`config.mk`:
```
export PLATFORM = asap7
export DESIGN_NAME = audio_dac_serializer
export DESIGN_NICKNAME = d
export VERILOG_FILES = /design/src/rtl/audio_dac_serializer.sv
export SDC_FILE = /design/constraint.sdc
export NUM_CORES = 1
export LEC_CHECK = 0
export BUFFER_PORTS_ARGS = -buffer_cell BUFx4_ASAP7_75t_R
export CORE_MARGIN = 2.5
export CORE_UTILIZATION = 40
export CORNER = BC
export CTS_BUF_LIST = BUFx4_ASAP7_75t_R BUFx8_ASAP7_75t_R
export DETAILED_ROUTE_END_ITERATION = 6
export GPL_ROUTABILITY_DRIVEN = 1
export HOLD_SLACK_MARGIN = 2.0
export MAX_ROUTING_LAYER = M5
export PLACE_DENSITY_LB_ADDON = 0.15
export SLEW_MARGIN = 20
export SYNTH_ARGS = -nofsm -noshare
export SYNTH_HDL_FRONTEND = slang
export SYNTH_SLANG_ARGS = --single-unit
```
`constraint.sdc`:
```
# times in ps, capacitances in fF
create_clock -name CLOCK_50 -period 290 [get_ports CLOCK_50]
set_clock_uncertainty 10 [all_clocks]
set_input_delay 29 -clock CLOCK_50 [delete_from_list [all_inputs] [get_ports CLOCK_50]]
set_output_delay 29 -clock CLOCK_50 [all_outputs]
set_load 3 [all_outputs]
```
`src/rtl/audio_dac_serializer.sv`:
```
// Stereo sample FIFO feeding a left-justified, MSB-first serial DAC output.
// BCLK and LRCK come from the CODEC and are resynchronized onto CLOCK_50.
module audio_dac_serializer #(
    parameter int DATA_W     = 24,
    parameter int FIFO_DEPTH = 8
) (
    input  logic                          CLOCK_50,
    input  logic                          reset_n,
    input  logic                          write,
    input  logic [DATA_W-1:0]             writedata_left,
    input  logic [DATA_W-1:0]             writedata_right,
    output logic                          write_ready,
    input  logic                          AUD_BCLK,
    input  logic                          AUD_DACLRCK,
    output logic                          AUD_DACDAT,
    output logic [$clog2(FIFO_DEPTH):0]   fifo_count,
    output logic                          underflow,
    output logic                          overflow
);

    localparam int AW = $clog2(FIFO_DEPTH);
    localparam int NW = AW + 1;
    localparam int CW = $clog2(DATA_W + 1);

    typedef enum logic [1:0] {SYNC, LEFT, RIGHT} state_t;

    state_t              state;
    logic [1:0]          bclk_sync;
    logic [1:0]          lrck_sync;
    logic                bclk_prev;
    logic                lrck_sampled;
    logic                bclk_fall;
    logic                lr_rise;
    logic                lr_fall;

    logic [2*DATA_W-1:0] mem [FIFO_DEPTH];
    logic [AW:0]         wr_ptr;
    logic [AW:0]         rd_ptr;
    logic                fifo_empty;
    logic                push;
    logic                pop;
    logic [2*DATA_W-1:0] head;

    logic [DATA_W-1:0]   shreg;
    logic [DATA_W-1:0]   right_hold;
    logic [DATA_W-1:0]   load_word;
    logic [CW-1:0]       bit_cnt;

    always_ff @(posedge CLOCK_50 or negedge reset_n) begin
        if (!reset_n) begin
            bclk_sync    <= '0;
            lrck_sync    <= '0;
            bclk_prev    <= 1'b0;
            lrck_sampled <= 1'b0;
        end else begin
            bclk_sync <= {bclk_sync[0], AUD_BCLK};
            lrck_sync <= {lrck_sync[0], AUD_DACLRCK};
            bclk_prev <= bclk_sync[1];
            if (bclk_fall)
                lrck_sampled <= lrck_sync[1];
        end
    end

    // LRCK only matters at BCLK falling edges, where the CODEC changes it.
    assign bclk_fall = bclk_prev & ~bclk_sync[1];
    assign lr_rise   = bclk_fall &  lrck_sync[1] & ~lrck_sampled;
    assign lr_fall   = bclk_fall & ~lrck_sync[1] &  lrck_sampled;

    assign fifo_empty  = (wr_ptr == rd_ptr);
    assign write_ready = (fifo_count != NW'(FIFO_DEPTH));
    assign push        = write & write_ready;
    assign pop         = lr_rise & ~fifo_empty;
    assign head        = mem[rd_ptr[AW-1:0]];

    always_ff @(posedge CLOCK_50) begin
        if (push)
            mem[wr_ptr[AW-1:0]] <= {writedata_left, writedata_right};
    end

    always_ff @(posedge CLOCK_50 or negedge reset_n) begin
        if (!reset_n) begin
            wr_ptr     <= '0;
            rd_ptr     <= '0;
            fifo_count <= '0;
            overflow   <= 1'b0;
        end else begin
            if (push)
                wr_ptr <= wr_ptr + NW'(1);
            if (pop)
                rd_ptr <= rd_ptr + NW'(1);
            fifo_count <= fifo_count + NW'(push) - NW'(pop);
            if (write && !write_ready)
                overflow <= 1'b1;
        end
    end

    // An empty FIFO at frame start sends silence on both channels.
    always_comb begin
        load_word = right_hold;
        if (lr_rise)
            load_word = fifo_empty ? '0 : head[2*DATA_W-1:DATA_W];
    end

    always_ff @(posedge CLOCK_50 or negedge reset_n) begin
        if (!reset_n) begin
            state      <= SYNC;
            AUD_DACDAT <= 1'b0;
            shreg      <= '0;
            right_hold <= '0;
            bit_cnt    <= '0;
            underflow  <= 1'b0;
        end else begin
            underflow <= 1'b0;
            if (lr_rise) begin
                state      <= LEFT;
                right_hold <= fifo_empty ? '0 : head[DATA_W-1:0];
                underflow  <= fifo_empty;
                AUD_DACDAT <= load_word[DATA_W-1];
                shreg      <= {load_word[DATA_W-2:0], 1'b0};
                bit_cnt    <= CW'(DATA_W - 1);
            end else if (lr_fall && state == LEFT) begin
                state      <= RIGHT;
                AUD_DACDAT <= load_word[DATA_W-1];
                shreg      <= {load_word[DATA_W-2:0], 1'b0};
                bit_cnt    <= CW'(DATA_W - 1);
            end else if (bclk_fall && state != SYNC) begin
                // shreg holds the bits still to be sent, next one in the MSB
                if (bit_cnt != '0) begin
                    AUD_DACDAT <= shreg[DATA_W-1];
                    shreg      <= {shreg[DATA_W-2:0], 1'b0};
                    bit_cnt    <= bit_cnt - CW'(1);
                end else begin
                    AUD_DACDAT <= 1'b0;
                end
            end
        end
    end

endmodule

```
After elaboration in Yosys (flattened, before gate mapping)
Memory sizes are Yosys's and may differ from the RTL's.
Index checks and enable logic that the tools add are counted.
{ "word_totals": {"mem_bits_rw": 384, "elab_cells": 64, "input_bits": 53, "memories": 1, "register_bits": 76, "output_inout_bits": 8} }
{ "mem_list": {"columns": ["memory", "depth", "word_bits", "rd", "rd_clocked_by_memory_dff", "write_ports", "line", "source"], "rows": [
  ["mem", 8, 48, 1, 0, 1, "36", "logic [2*DATA_W-1:0] mem [FIFO_DEPTH];"]
]} }
{ "op_classes": {"muxes": 20, "add_sub_neg": 5, "n_bitwise": 11, "reduce_logical": 10, "n_eq_ne": 3} }
{ "ops": {"columns": ["cell", "count"], "rows": [
  ["two-way mux 24 bit", 7],
  ["two-way mux 5 bit", 4],
  ["adder 4 x 1 -> 4 bit, second input constant", 2],
  ["bitwise AND 1 bit", 7],
  ["two-way mux 1 bit", 7],
  ["nonzero test 3 bit", 2],
  ["nonzero test 5 bit", 1],
  ["subtractor 5 x 1 -> 5 bit, second input constant", 1],
  ["adder 4 x 1 -> 4 bit", 1],
  ["equality test 4 bit", 1],
  ["two-way mux 2 bit", 2],
  ["inequality test 4 bit, second input constant", 1],
  ["inverter 1 bit", 4],
  ["nonzero test 2 bit", 2],
  ["subtractor 4 x 1 -> 4 bit", 1],
  ["logical AND 1 bit", 3],
  ["equality test 2 x 1 -> 1 bit, second input constant", 1],
  ["AND reduction 2 bit", 1],
  ["logical NOT 1 bit", 1]
]} }

Longest topological paths before layout
Gate-level depths: netlist (run 1).
{ "logic_depth": {"depth_word": 7, "depth_mapped": 8, "depth_no_buf": 7} }

Least setup slack after synthesis (run 1)
OpenSTA, ideal clock, no wires.
{ "synth_timing": {"path_type": "reg-to-reg", "start": "register wr_ptr[2]", "end": "register fifo_count[2]", "n_path_buf": 1, "arrival_time_ps": 213.9, "path_slack_ps": 51.4, "period_less_slack_ps": 238.6, "setup_ps": 14.7, "stages_incl_launch_ff": 8, "required_ps": 265.3, "cell_sequence": "DFFASRHQNx1 > XNOR2x2 > AND4x2 > NOR2x2 > BUFx3 > AND2x2 > FAx1 > XNOR2x2"} }
{ "synth_via": {"elab_chain_len": 4} }
{ "synth_rtl": {"columns": ["element", "line", "source"], "rows": [
  ["from (decl)", "37", "logic [AW:0] wr_ptr;"],
  ["from (signal assigned)", "88", "wr_ptr <= wr_ptr + NW'(1);"],
  ["equality test 4 bit", "69", "assign fifo_empty = (wr_ptr == rd_ptr);"],
  ["inverter 1 bit", "72", "assign pop = lr_rise & ~fifo_empty;"],
  ["bitwise AND 1 bit", "72", null],
  ["subtractor 4 x 1 -> 4 bit", "91", "fifo_count <= fifo_count + NW'(push) - NW'(pop);"],
  ["to (signal assigned)", "91", null],
  ["to (decl)", "16", "output logic [$clog2(FIFO_DEPTH):0] fifo_count,"]
]} }
Every way passes these cells.
A chain may end at the register's enable or synchronous reset.

Worst setup path after layout (run 1)
{ "layout_timing": {"start": "register rd_ptr[1]", "end": "register shreg[21]"} }
{ "layout_via": {"elab_chain_len": 5, "word_cells_on_any_way": 6, "cone_classes": "eq/ne: 1; mux: 4; memory: 1"} }
{ "layout_rtl": {"columns": ["element", "line", "source"], "rows": [
  ["from (decl)", "38", "logic [AW:0] rd_ptr;"],
  ["from (signal assigned)", "90", "rd_ptr <= rd_ptr + NW'(1);"],
  ["memory (8 x 48 bit) or equality test 4 bit (tied branches)", null, null],
  ["two-way mux 24 bit *", "101", "load_word = fifo_empty ? '0 : head[2*DATA_W-1:DATA_W];"],
  ["two-way mux 24 bit *", "100", "if (lr_rise)"],
  ["two-way mux 24 bit", "121", "end else if (lr_fall && state == LEFT) begin"],
  ["two-way mux 24 bit *", "114", "if (lr_rise) begin"],
  ["to (signal assigned)", "119", "shreg <= {load_word[DATA_W-2:0], 1'b0};"],
  ["to (signal assigned)", "124", "shreg <= {load_word[DATA_W-2:0], 1'b0};"],
  ["to (signal assigned)", "130", "shreg <= {shreg[DATA_W-2:0], 1'b0};"],
  ["to (decl)", "44", "logic [DATA_W-1:0] shreg;"]
]} }
Mark *: on every way between the ends. The rest lies on a longest branch, timed or not.

==> results of run 1 <==
logic make-up (layout without fill, tap and decap cells):
| kind of cell | count (synthesis) | count (layout) | share of synthesized area |
|---|---|---|---|
| other cells | 1 | 75 | 0.000139 |
| xor+xnor | 17 | 17 | 0.00873 |
| simple gates | 812 | 812 | 0.230 |
| compound gates | 645 | 645 | 0.227 |
| buf+inv | 333 | 604 | 0.0855 |
| fa+ha+maj | 1 | 1 | 0.000650 |
| flops | 459 | 459 | 0.447 |
worst reg2reg max path, stage delays in order, from the launching register on:
cell and delay, ps:
DFFASRHQNx1 51, BUFx3 40, AND2x2 59, AO33x2 50, OA21x2 17, OA31x2 19
worst paths after layout:
check | endpoint | cells past startpoint | startpoint | slack (ps)
setup reg to reg | shreg[21] | 5 | rd_ptr[1] | 26
hold / removal | overflow | 6 | write | 12
hold reg to reg | bclk_sync[1] | 1 | bclk_sync[0] | 22
setup / recovery | shreg[21] | 5 | rd_ptr[1] | 26
min in group asynchronous | right_hold[9] | 6 | reset_n | 15
max in group asynchronous | bclk_sync[0] | 6 | reset_n | 207
sequential cells by signal, indices dropped and copies added (netlist names), 2 cells and up:
register    flops
wr_ptr          4
bclk_sync       2
rd_ptr          4
bit_cnt         5
fifo_count      4
mem           384
shreg          23
right_hold     24
lrck_sync       2
state           2
cell usage in the layout (no fill, tap or decap), types with 21 or more instances in the layout:
master	instances
OA211x2	104
DFFASRHQNx1	75
BUFx8	70
BUFx2	209
AO33x2	46
AO32x1	25
OR3x1	60
AO21x1	194
DFFHQNx1	384
BUFx3	50
NOR2x1	195
OR2x2	21
BUFx4	83
BUFx6f	32
OA21x2	201
INVx1	144
OR4x1	23
NAND2x1	485
TIEHIx1	75
OAI21x1	26
cell usage after synthesis (3+ instances only):
master,number
DFFHQNx1,384
BUFx3,40
OA21x2,201
BUFx12f,13
OR3x1,61
OR4x1,26
INVx1,145
BUFx2,72
XOR2x2,3
BUFx4f,15
OAI21x1,26
INVx2,4
AND4x1,5
AOI21x1,3
OA31x2,3
AO21x1,194
XNOR2x2,13
AND2x2,8
BUFx6f,43
OA221x2,20
OR2x2,21
AO32x1,25
AOI22x1,20
NOR2x1,195
OR5x1,3
OA211x2,104
DFFASRHQNx1,75
AO33x2,46
NAND2x1,485
metal layers:
layer,global-route usage,part of all wire,vias up
M1,-,-,8177
M2,0.181,0.43,11700
M3,0.153,0.48,823
M4,0.0153,0.063,131
M5,0.0139,0.024,0
M6,-,0,0
M7,-,0,-
through the flow:
stage / instance area (sq um) / utilization / hold WS (ps) / power [W] / std cells
final: 351 / 0.451 / 12.3 / 0.0132 / 2871
after global placement: 320 / 0.412 / 21.9 / 0.0108 / 2560
after CTS: 351 / 0.451 / 2.67 / 0.0132 / 2870
after floorplan: 317 / - / 2.10 / 0.0104 / 2342
after detailed placement: 320 / 0.412 / 21.4 / 0.0109 / 2560
after global routing: 351 / 0.451 / 7.90 / 0.0136 / 2871
power groups by stage:
stage	registers, W	logic [W]	clock network (W)
finish	0.00544	0.00559	0.00215
global placement	0.00551	0.00533	0
floorplan	0.00540	0.00501	0
global route	0.00551	0.00586	0.00227
CTS	0.00544	0.00559	0.00218
detailed placement	0.00551	0.00536	0
final cells by class:
class | count | share of cell area
Tap cell | 258 | 0.0215
Timing Repair Buffer | 353 | 0.0884
Inverter | 150 | 0.0190
Tie cell | 75 | 0.00936
Sequential cell | 459 | 0.400
Clock buffer | 92 | 0.0411
Clock inverter | 9 | 0.00183
Multi-Input combinational cell | 1475 | 0.418
timing repair:
| item | in CTS | in global routing |
|---|---|---|
| hold endpoints to repair | 465 | 2 |
| endpoints found under the setup margin | 0 | 0 |
| hold buffers | 209 | 1 |
==> key figures, run 1 <==
Placement
  • DP HPWL: 4.24 mm
  • GPL Wtd Cong: 0.584
  • Port Buffers: 60
  • Pre-CTS setup slack: 32.8 ps

Clock tree
  • Post-CTS setup repair buffer count: 0
  • CTS Buffer Depth: 3
  • CTS tree: built
  • Clock Latency Late Sink: 69 ps
  • CTS buffer count: 55
  • Clk slew on worst S/H paths: 12 ps
  • Root Driver: BUFx8
  • Total clock sinks: 459
  • # H-tree levels: 2

Yosys
  • Yosys top cell by area: DFFHQNx1
  • Synth Flop Type: DFFHQNx1
  • Syn avg cell area: 0.138 sq um
  • Register area share after synthesis: 0.447
  • Post-synth cell types: 44
  • Post-synth top area share: 0.357
  • Asr flop ratio synth: 0.163
  • Synth Warn #: 1
  • Top cells by area, synth: DFFHQNx1, NAND2x1, DFFASRHQNx1
  • Gate count of the mapped netlist: 2268
  • Flops & latches, synth: 459
  • Post-synthesis cell area: 314 sq um

Job
  • Maxcap violations: 0

Timing
  • FMAX: 3790 MHz
  • Slew @ Worst Pin: 138 ps
  • Final hold vios: 0
  • Setup_tns: 0 ps
  • Final setup fails: 0
  • Final period util: 0.909
  • Max_slew headroom: 0.570
  • Slew Viols, Final: 0
  • Final min period: 264 ps
  • Final setup margin: 26.4 ps
  • RSZ-0062 raised after global routing: no

Power
  • Flop pwr share: 0.413
  • Power Density: 37600 nW/um^2
  • Cell internal pwr: 0.00881 W
  • Leak Pwr: 213 nW
  • Clk pwr share: 0.163
  • Switching power total: 0.00437 W
  • VDD IR-drop max: 9720 uV
  • Combinational share of power: 0.424
  • Net Sw Frac: 0.332

Cells and area
  • Number of diodes: 0
  • Fill cells: 3900
  • Share of cells above drive strength 1: 0.343
  • Layout net count: 2623
  • Area Overhead vs Synth: 11.7%
  • Area taken by multi-input logic gates: 147 sq um
  • FF/Latch Area: 140 sq um

Worst setup path
  • CP Launch Type: flop
  • Worst-path cell chain: BUFx3 -> AND2x2 -> AO33x2 -> OA21x2 -> OA31x2
  • Worst Path Max Fanout: 37
  • Worst EP required: 332 ps
  • WP buf/inv: 1
  • Critical path's slowest cell: DFFASRHQNx1
  • Critical path arrival: 306 ps
  • CP max stage delay: 51 ps
  • Setup crit end kind: flop
  • WS Path Type: reg -> reg
  • Critical path's top delay family: compound AO/OA/AOI/OAI gates

Global routing
  • All-layer global routing usage: 0.0977
  • Total grt overflow: 0
  • Vias in the first global route: 19000
  • First-pass GRT wire length: 10.5 mm
  • Largest net degree at the start of global routing: 76

Floorplan
  • Die height: 33.0 um
  • Core Area: 778 sq um
  • Die width: 33.0 um
  • Initial core utilization: 0.403
  • DIE AREA: 1090 sq um
  • Row cnt: 103
  • Total I/O pin count: 61

Drt
  • DR vias: 20800
  • M4 Wirelength: 433 um
  • Routed WL per cell: 2.40 um
  • Routed WL: 6.90 mm
  • DRC: 0
  • Drt first pass iters: 4
  • Initial DRC count: 398
  • M2 wire length: 2.99 mm
  • Detail Route Antenna Nets: 0
  • DR vias/cell: 7.26
  • WL M3: 3.31 mm

Status
  • Status: complete, no violations

Hold path
  • HP Class: in -> reg
(Power assumes the default switching activity.)
==> run 2, diff against run 1 <==
PLACE_DENSITY_LB_ADDON = unset   (was 0.15)
==> run 2 against run 1 <==
Sequential power barely moved. Die area did not move. Highest routed layer unchanged. Largest cell class unchanged. Critical endpoint is now mem[6][25]. Critical path type unchanged. Global-route usage fell by 0.28 points.
==> key figures, run 2 (synthesis results as in run 1) <==
Status
  • Status: complete, no violations (unchanged)

Cells and area
  • Commonest non-fill, non-tap cell in the layout: NAND2x1 (unchanged)
  • Fill cells: 3820 (was 3900)
  • Commonest cells after routing, fill and taps aside: NAND2x1, DFFHQNx1, BUFx2 (unchanged)
  • Layout net count: 2611 (was 2623)
  • Share of cells above drive strength 1: 0.338 (was 0.343)
  • Max FFs per register: 384 (unchanged)
  • Area taken by multi-input logic gates: 147 sq um (unchanged)
  • FF/Latch Area: 140 sq um (unchanged)
  • Number of diodes: 0 (unchanged)
  • Area Overhead vs Synth: 11.6% (was 11.7%)

Floorplan
  • Die width: 33.0 um (unchanged)
  • Die height: 33.0 um (unchanged)
  • Core Area: 778 sq um (unchanged)
  • Row cnt: 103 (unchanged)
  • DIE AREA: 1090 sq um (unchanged)
  • Initial core utilization: 0.403 (unchanged)
  • Total I/O pin count: 61 (unchanged)

Timing
  • Worst hold slack: 8.03 ps (was 12.3 ps)
  • Max_slew headroom: 0.386 (was 0.570)
  • Final setup fails: 0 (unchanged)
  • Slew Viols, Final: 0 (unchanged)
  • FMAX: 3520 MHz (was 3790 MHz)
  • Final min period: 284 ps (was 264 ps)
  • Final period util: 0.981 (was 0.909)
  • Slew @ Worst Pin: 196 ps (was 138 ps)
  • RSZ-0062 raised after global routing: no (unchanged)
  • Setup_tns: 0 ps (unchanged)
  • Final hold vios: 0 (unchanged)

Worst setup path
  • Worst Path Max Fanout: 58 (was 37)
  • Setup crit end kind: flop (unchanged)
  • CP Launch Type: flop (unchanged)
  • Worst EP required: 344 ps (was 332 ps)
  • Critical path arrival: 338 ps (was 306 ps)
  • WS Path Type: reg -> reg (unchanged)

Placement
  • Port Buffers: 60 (unchanged)
  • DP HPWL: 4.10 mm (was 4.24 mm)
  • GPL Wtd Cong: 0.598 (was 0.584)

Drt
  • DR vias: 20800 (about the same)
  • Routed WL per cell: 2.36 um (was 2.40 um)
  • Drt first pass iters: 4 (unchanged)
  • Routed WL: 6.73 mm (was 6.90 mm)
  • Initial DRC count: 479 (was 398)
  • DR vias/cell: 7.28 (was 7.26)
  • Detail Route Antenna Nets: 0 (unchanged)
  • DRC: 0 (unchanged)

Clock tree
  • CTS buffer count: 55 (unchanged)
  • Clock Latency Late Sink: 70 ps (was 69 ps)
  • CTS Buffer Depth: 3 (unchanged)
  • # H-tree levels: 2 (unchanged)
  • CTS tree: built (unchanged)
  • Total clock sinks: 459 (unchanged)
  • Clk slew on worst S/H paths: 12 ps (about the same)
  • Root Driver: BUFx8 (unchanged)

Global routing
  • Largest net degree at the start of global routing: 75 (was 76)
  • Total grt overflow: 0 (unchanged)
  • M4 usage: 0.0132 (was 0.0153)
  • First-pass GRT wire length: 10.4 mm (was 10.5 mm)
  • GR Util M3: 0.150 (was 0.153)
  • All-layer global routing usage: 0.0949 (was 0.0977)
  • Grt peak-use layer: M2 (unchanged)
  • Vias in the first global route: 19100 (was 19000)
  • GR Util M2: 0.175 (was 0.181)

Power
  • Leak Pwr: 212 nW (was 213 nW)
  • VDD IR-drop max: 8800 uV (was 9720 uV)
  • Power Density: 37400 nW/um^2 (was 37600 nW/um^2)

Hold path
  • HP Class: in -> async (was in -> reg)

Job
  • Maxcap violations: 0 (unchanged)
[run 2: cell types whose count changed in the layout (fill, tap and decap cells not counted), sizes merged]
cell  before  now
BUF      445  425
INV      159  164
[run 2: per-stage QoR]
step	cells	setup WS [ps]	cell area, sq um	util	total power, W
6_report	2856	5.52	350	0.450	0.0131
5_1_grt	2856	0.219	350	0.450	0.0135
4_1_cts	2855	22.4	350	0.450	0.0131
3_5_place_dp	2546	29.5	320	0.412	0.0109
3_3_place_gp	2546	32.7	320	0.412	0.0108
2_1_floorplan	2342	51.4	317	-	0.0104
[run 2: layout make-up]
| cell class | count | share of cell area |
|---|---|---|
| Multi-Input combinational cell | 1475 | 0.419 |
| Inverter | 150 | 0.0191 |
| Sequential cell | 459 | 0.401 |
| Timing Repair Buffer | 341 | 0.0900 |
| Clock buffer | 84 | 0.0376 |
| Tie cell | 75 | 0.00937 |
| Tap cell | 258 | 0.0215 |
| Clock inverter | 14 | 0.00279 |
[run 2: repair_timing]
action,4_1_cts,5_1_grt
hold endpoints to repair,465,0
endpoints found under the setup margin,0,1
setup buffers,0,1
hold buffers,211,0
[run 2: worst paths after layout]
kind | start | endpoint | slack (ps) | cells past startpoint
setup / recovery | fifo_count[1] | mem[6][25] | 6 | 7
hold / removal | reset_n | shreg[21] | 8 | 6
setup reg to reg | fifo_count[1] | mem[6][25] | 6 | 7
hold reg to reg | bclk_sync[0] | bclk_sync[1] | 22 | 1
max in group asynchronous | reset_n | right_hold[22] | 192 | 6
min in group CLOCK_50 | write | overflow | 12 | 6
[run 2: critical path: stages, from the launching register on]
cell         delay [ps]
DFFASRHQNx1          59
INVx3                17
OA31x2               33
AND4x2               35
BUFx24               23
NOR2x1               19
AO21x1               19
BUFx2                14
[run 2: per-layer routing]
layer  share of wire  wire length [um]  up-vias
M1                 -                 -     8150
M2              0.42              2840    11700
M3              0.49              3300      784
M4             0.062               420      131
M5             0.024               162        0
M6                 0                 0        0
M7                 0                 0        -
[run 2: power by group]
part	total (W)	switching, W	internal [W]	leakage [nW]
Combinational	0.00561	0.00251	0.00309	135
Sequential	0.00544	0.000970	0.00447	65.7
Clock	0.00205	0.000889	0.00117	11.8
==> run 3, diff against run 2 <==
--- a/config.mk
+++ b/config.mk
@@ -7,4 +7,7 @@
 export LEC_CHECK = 0
 export BUFFER_PORTS_ARGS = -buffer_cell BUFx4_ASAP7_75t_R
+export CELL_PAD_IN_SITES_DETAIL_PLACEMENT = 1
+export CELL_PAD_IN_SITES_GLOBAL_PLACEMENT = 1
+export CORE_ASPECT_RATIO = 1.75
 export CORE_MARGIN = 2.5
 export CORE_UTILIZATION = 40
@@ -15,4 +18,5 @@
 export HOLD_SLACK_MARGIN = 2.0
 export MAX_ROUTING_LAYER = M5
+export PLACE_DENSITY_LB_ADDON = 0.1
 export SLEW_MARGIN = 20
 export SYNTH_ARGS = -nofsm -noshare
==> constraint.sdc (replaced) <==
# times in ps, capacitances in fF
create_clock -name CLOCK_50 -period 290 [get_ports CLOCK_50]
set_clock_uncertainty 10 [all_clocks]
set_input_delay 43.5 -clock CLOCK_50 [delete_from_list [all_inputs] [get_ports CLOCK_50]]
set_output_delay 43.5 -clock CLOCK_50 [all_outputs]
set_load 3 [all_outputs]
==> run 3 against run 2 <==
Clock power hardly changed. Cell area shrank 2.1%. Global-route usage increased by 0.80 points. Sequential power about the same. Critical endpoint is now mem[7][28]. Largest power group unchanged. Maximum frequency up 6.7%. Total power is 1.2% lower. Critical path depth is 1 lower. Cell count shrank 2.6%. Sequential share of layout area up 0.84 points.
==> key figures, run 3 (synthesis results as in run 1) <==
Drt
  • Detail Route Antenna Nets: 0 (unchanged)
  • Drt first pass iters: 4 (unchanged)
  • M2 wire length: 2.80 mm (was 2.84 mm)
  • M4 Wirelength: 302 um (was 420 um)
  • Routed WL per cell: 2.63 um (was 2.36 um)
  • DR vias: 20200 (was 20800)
  • DRC: 0 (unchanged)
  • Routed WL: 7.31 mm (was 6.73 mm)
  • WL M3: 4.04 mm (was 3.30 mm)
  • DR vias/cell: 7.27 (was 7.28)
  • Initial DRC count: 354 (was 479)

Floorplan
  • DIE AREA: 1100 sq um (was 1090 sq um)
  • Core Area: 775 sq um (was 778 sq um)
  • Row cnt: 136 (was 103)
  • Initial core utilization: 0.405 (was 0.403)
  • Die height: 42.1 um (was 33.0 um)
  • Total I/O pin count: 61 (unchanged)
  • Die width: 26.2 um (was 33.0 um)

Timing
  • RSZ-0062 raised after global routing: no (unchanged)
  • Slew Viols, Final: 0 (unchanged)
  • Setup_tns: 0 ps (unchanged)
  • Slew @ Worst Pin: 237 ps (was 196 ps)
  • FMAX: 3750 MHz (was 3520 MHz)
  • Final hold vios: 0 (unchanged)
  • Max_slew headroom: 0.260 (was 0.386)
  • Final setup margin: 23.3 ps (was 5.52 ps)
  • Final min period: 267 ps (was 284 ps)
  • Final period util: 0.920 (was 0.981)
  • Final setup fails: 0 (unchanged)

Clock tree
  • CTS buffer count: 51 (was 55)
  • Post-CTS sizing: 0
  • Clock Latency Late Sink: 69 ps (was 70 ps)
  • Post-CTS setup repair buffer count: 0 (unchanged)
  • Hold-fix buffers, CTS: 109 (was 211)
  • Clk slew on worst S/H paths: 13 ps (was 12 ps)
  • CTS Buffer Depth: 3 (unchanged)
  • # H-tree levels: 2 (unchanged)
  • CTS tree: built (unchanged)
  • Total clock sinks: 459 (unchanged)
  • Root Driver: BUFx8 (unchanged)

Cells and area
  • Fill cells: 4744 (was 3820)
  • Layout net count: 2525 (was 2611)
  • Max FFs per register: 384 (unchanged)
  • Number of diodes: 0 (unchanged)
  • Commonest cells after routing, fill and taps aside: NAND2x1, DFFHQNx1, OA21x2 (was NAND2x1, DFFHQNx1, BUFx2)
  • Share of cells above drive strength 1: 0.316 (was 0.338)
  • Commonest non-fill, non-tap cell in the layout: NAND2x1 (unchanged)
  • Design Area, Final: 343 sq um (was 350 sq um)
  • Post-Layout Cell Count: 2782 (was 2856)
  • Final Core Density: 0.442 (was 0.450)
  • Area Overhead vs Synth: 9.30% (was 11.6%)

Placement
  • Port Buffers: 60 (unchanged)
  • Pre-CTS setup slack: 34.9 ps (was 29.5 ps)
  • Area after DPL: 321 sq um (was 320 sq um)
  • DP HPWL: 4.79 mm (was 4.10 mm)
  • GPL Wtd Cong: 0.587 (was 0.598)
  • Placed insts: 2581 (was 2546)

Worst setup path
  • Worst EP required: 339 ps (was 344 ps)
  • Worst-path cell chain: AND2x4 -> AO31x2 -> OR4x2 -> BUFx24 -> NAND2x1 -> OA21x2 (was INVx3 -> OA31x2 -> AND4x2 -> BUFx24 -> NOR2x1 -> AO21x1 -> BUFx2)
  • Worst Path Max Fanout: 37 (was 58)
  • Critical R2R Launch: fifo_count[2] (was fifo_count[1])
  • WS Path Type: reg -> reg (unchanged)
  • Setup crit end kind: flop (unchanged)
  • R2r worst-path depth: 6 (was 7)
  • R2r endpoint: mem[7][28] (was mem[6][25])
  • WP buf/inv: 1 (was 3)
  • Critical path's slowest cell: DFFASRHQNx1 (unchanged)
  • Critical path's top delay family: simple AND/OR/NAND/NOR gates (was flip-flops)
  • CP max stage delay: 61 ps (was 59 ps)
  • Reg2Reg Setup Slack: 23 ps (was 6 ps)
  • Critical path arrival: 316 ps (was 338 ps)
  • CP Launch Type: flop (unchanged)

Global routing
  • Vias in the first global route: 19700 (was 19100)
  • Largest net degree at the start of global routing: 67 (was 75)
  • M4 usage: 0.0145 (was 0.0132)
  • Grt peak-use layer: M3 (was M2)
  • GR Util M2: 0.164 (was 0.175)
  • All-layer global routing usage: 0.103 (was 0.0949)
  • Total grt overflow: 0 (unchanged)
  • First-pass GRT wire length: 11.1 mm (was 10.4 mm)
  • GR Util M3: 0.184 (was 0.150)

Status
  • Status: complete, no violations (unchanged)

Hold path
  • Hold Crit Start: write
  • Hold Path Depth: 5
  • Sink of the worst hold path: overflow
  • HP Class: in -> reg (was in -> async)

Power
  • Power Density: 37700 nW/um^2 (was 37400 nW/um^2)
  • VDD IR-drop max: 11100 uV (was 8800 uV)
  • Leak Pwr: 207 nW (was 212 nW)

Job
  • Maxcap violations: 0 (unchanged)
## run 3: final cells by class
| cell class | count | area [sq um] | share of cell area |
|---|---|---|---|
| clock inverters | 10 | 0.700 | 0.00204 |
| clock buffers | 82 | 13.2 | 0.0384 |
| inverters | 150 | 6.68 | 0.0195 |
| tie cells | 75 | 3.28 | 0.00956 |
| well taps | 272 | 7.93 | 0.0231 |
| flip-flops and latches | 459 | 140 | 0.409 |
| repair buffers | 259 | 24.2 | 0.0704 |
| multi-input cells | 1475 | 147 | 0.428 |
## run 3: metal layers
| layer | share of wire | up-vias |
|---|---|---|
| M6 | 0 | 0 |
| M4 | 0.041 | 104 |
| M1 | - | 7976 |
| M2 | 0.38 | 11600 |
| M3 | 0.55 | 508 |
| M5 | 0.023 | 0 |
| M7 | 0 | - |
## run 3: stage by stage
stage	total power (W)	hold slack (ps)
after floorplan	0.0104	16.6
after global placement	0.0109	21.3
after detailed placement	0.0110	21.4
after CTS	0.0130	6.47
after global routing	0.0134	7.64
final	0.0129	14.0
## run 3: how the worst max path moves through the flow
stage	cells after the start	to	startpoint
2_1_floorplan	7	fifo_count[2]	wr_ptr[2]
3_3_place_gp	6	mem[5][30]	fifo_count[2]
3_5_place_dp	6	mem[7][28]	fifo_count[2]
4_1_cts	6	mem[7][25]	fifo_count[2]
5_1_grt	6	mem[7][28]	fifo_count[2]
6_report	6	mem[7][28]	fifo_count[2]
## run 3: where the power goes
part	leakage (nW)	internal (W)	total, W	switching [W]
sequential	65.7	0.00447	0.00544	0.000971
combinational	130	0.00294	0.00545	0.00251
clock	11.7	0.00116	0.00205	0.000884
## run 3: tightest hold or removal path, stage by stage
cell and delay (ps):
BUFx2 11, BUFx4 18, BUFx2 13, INVx1 11, OAI21x1 7
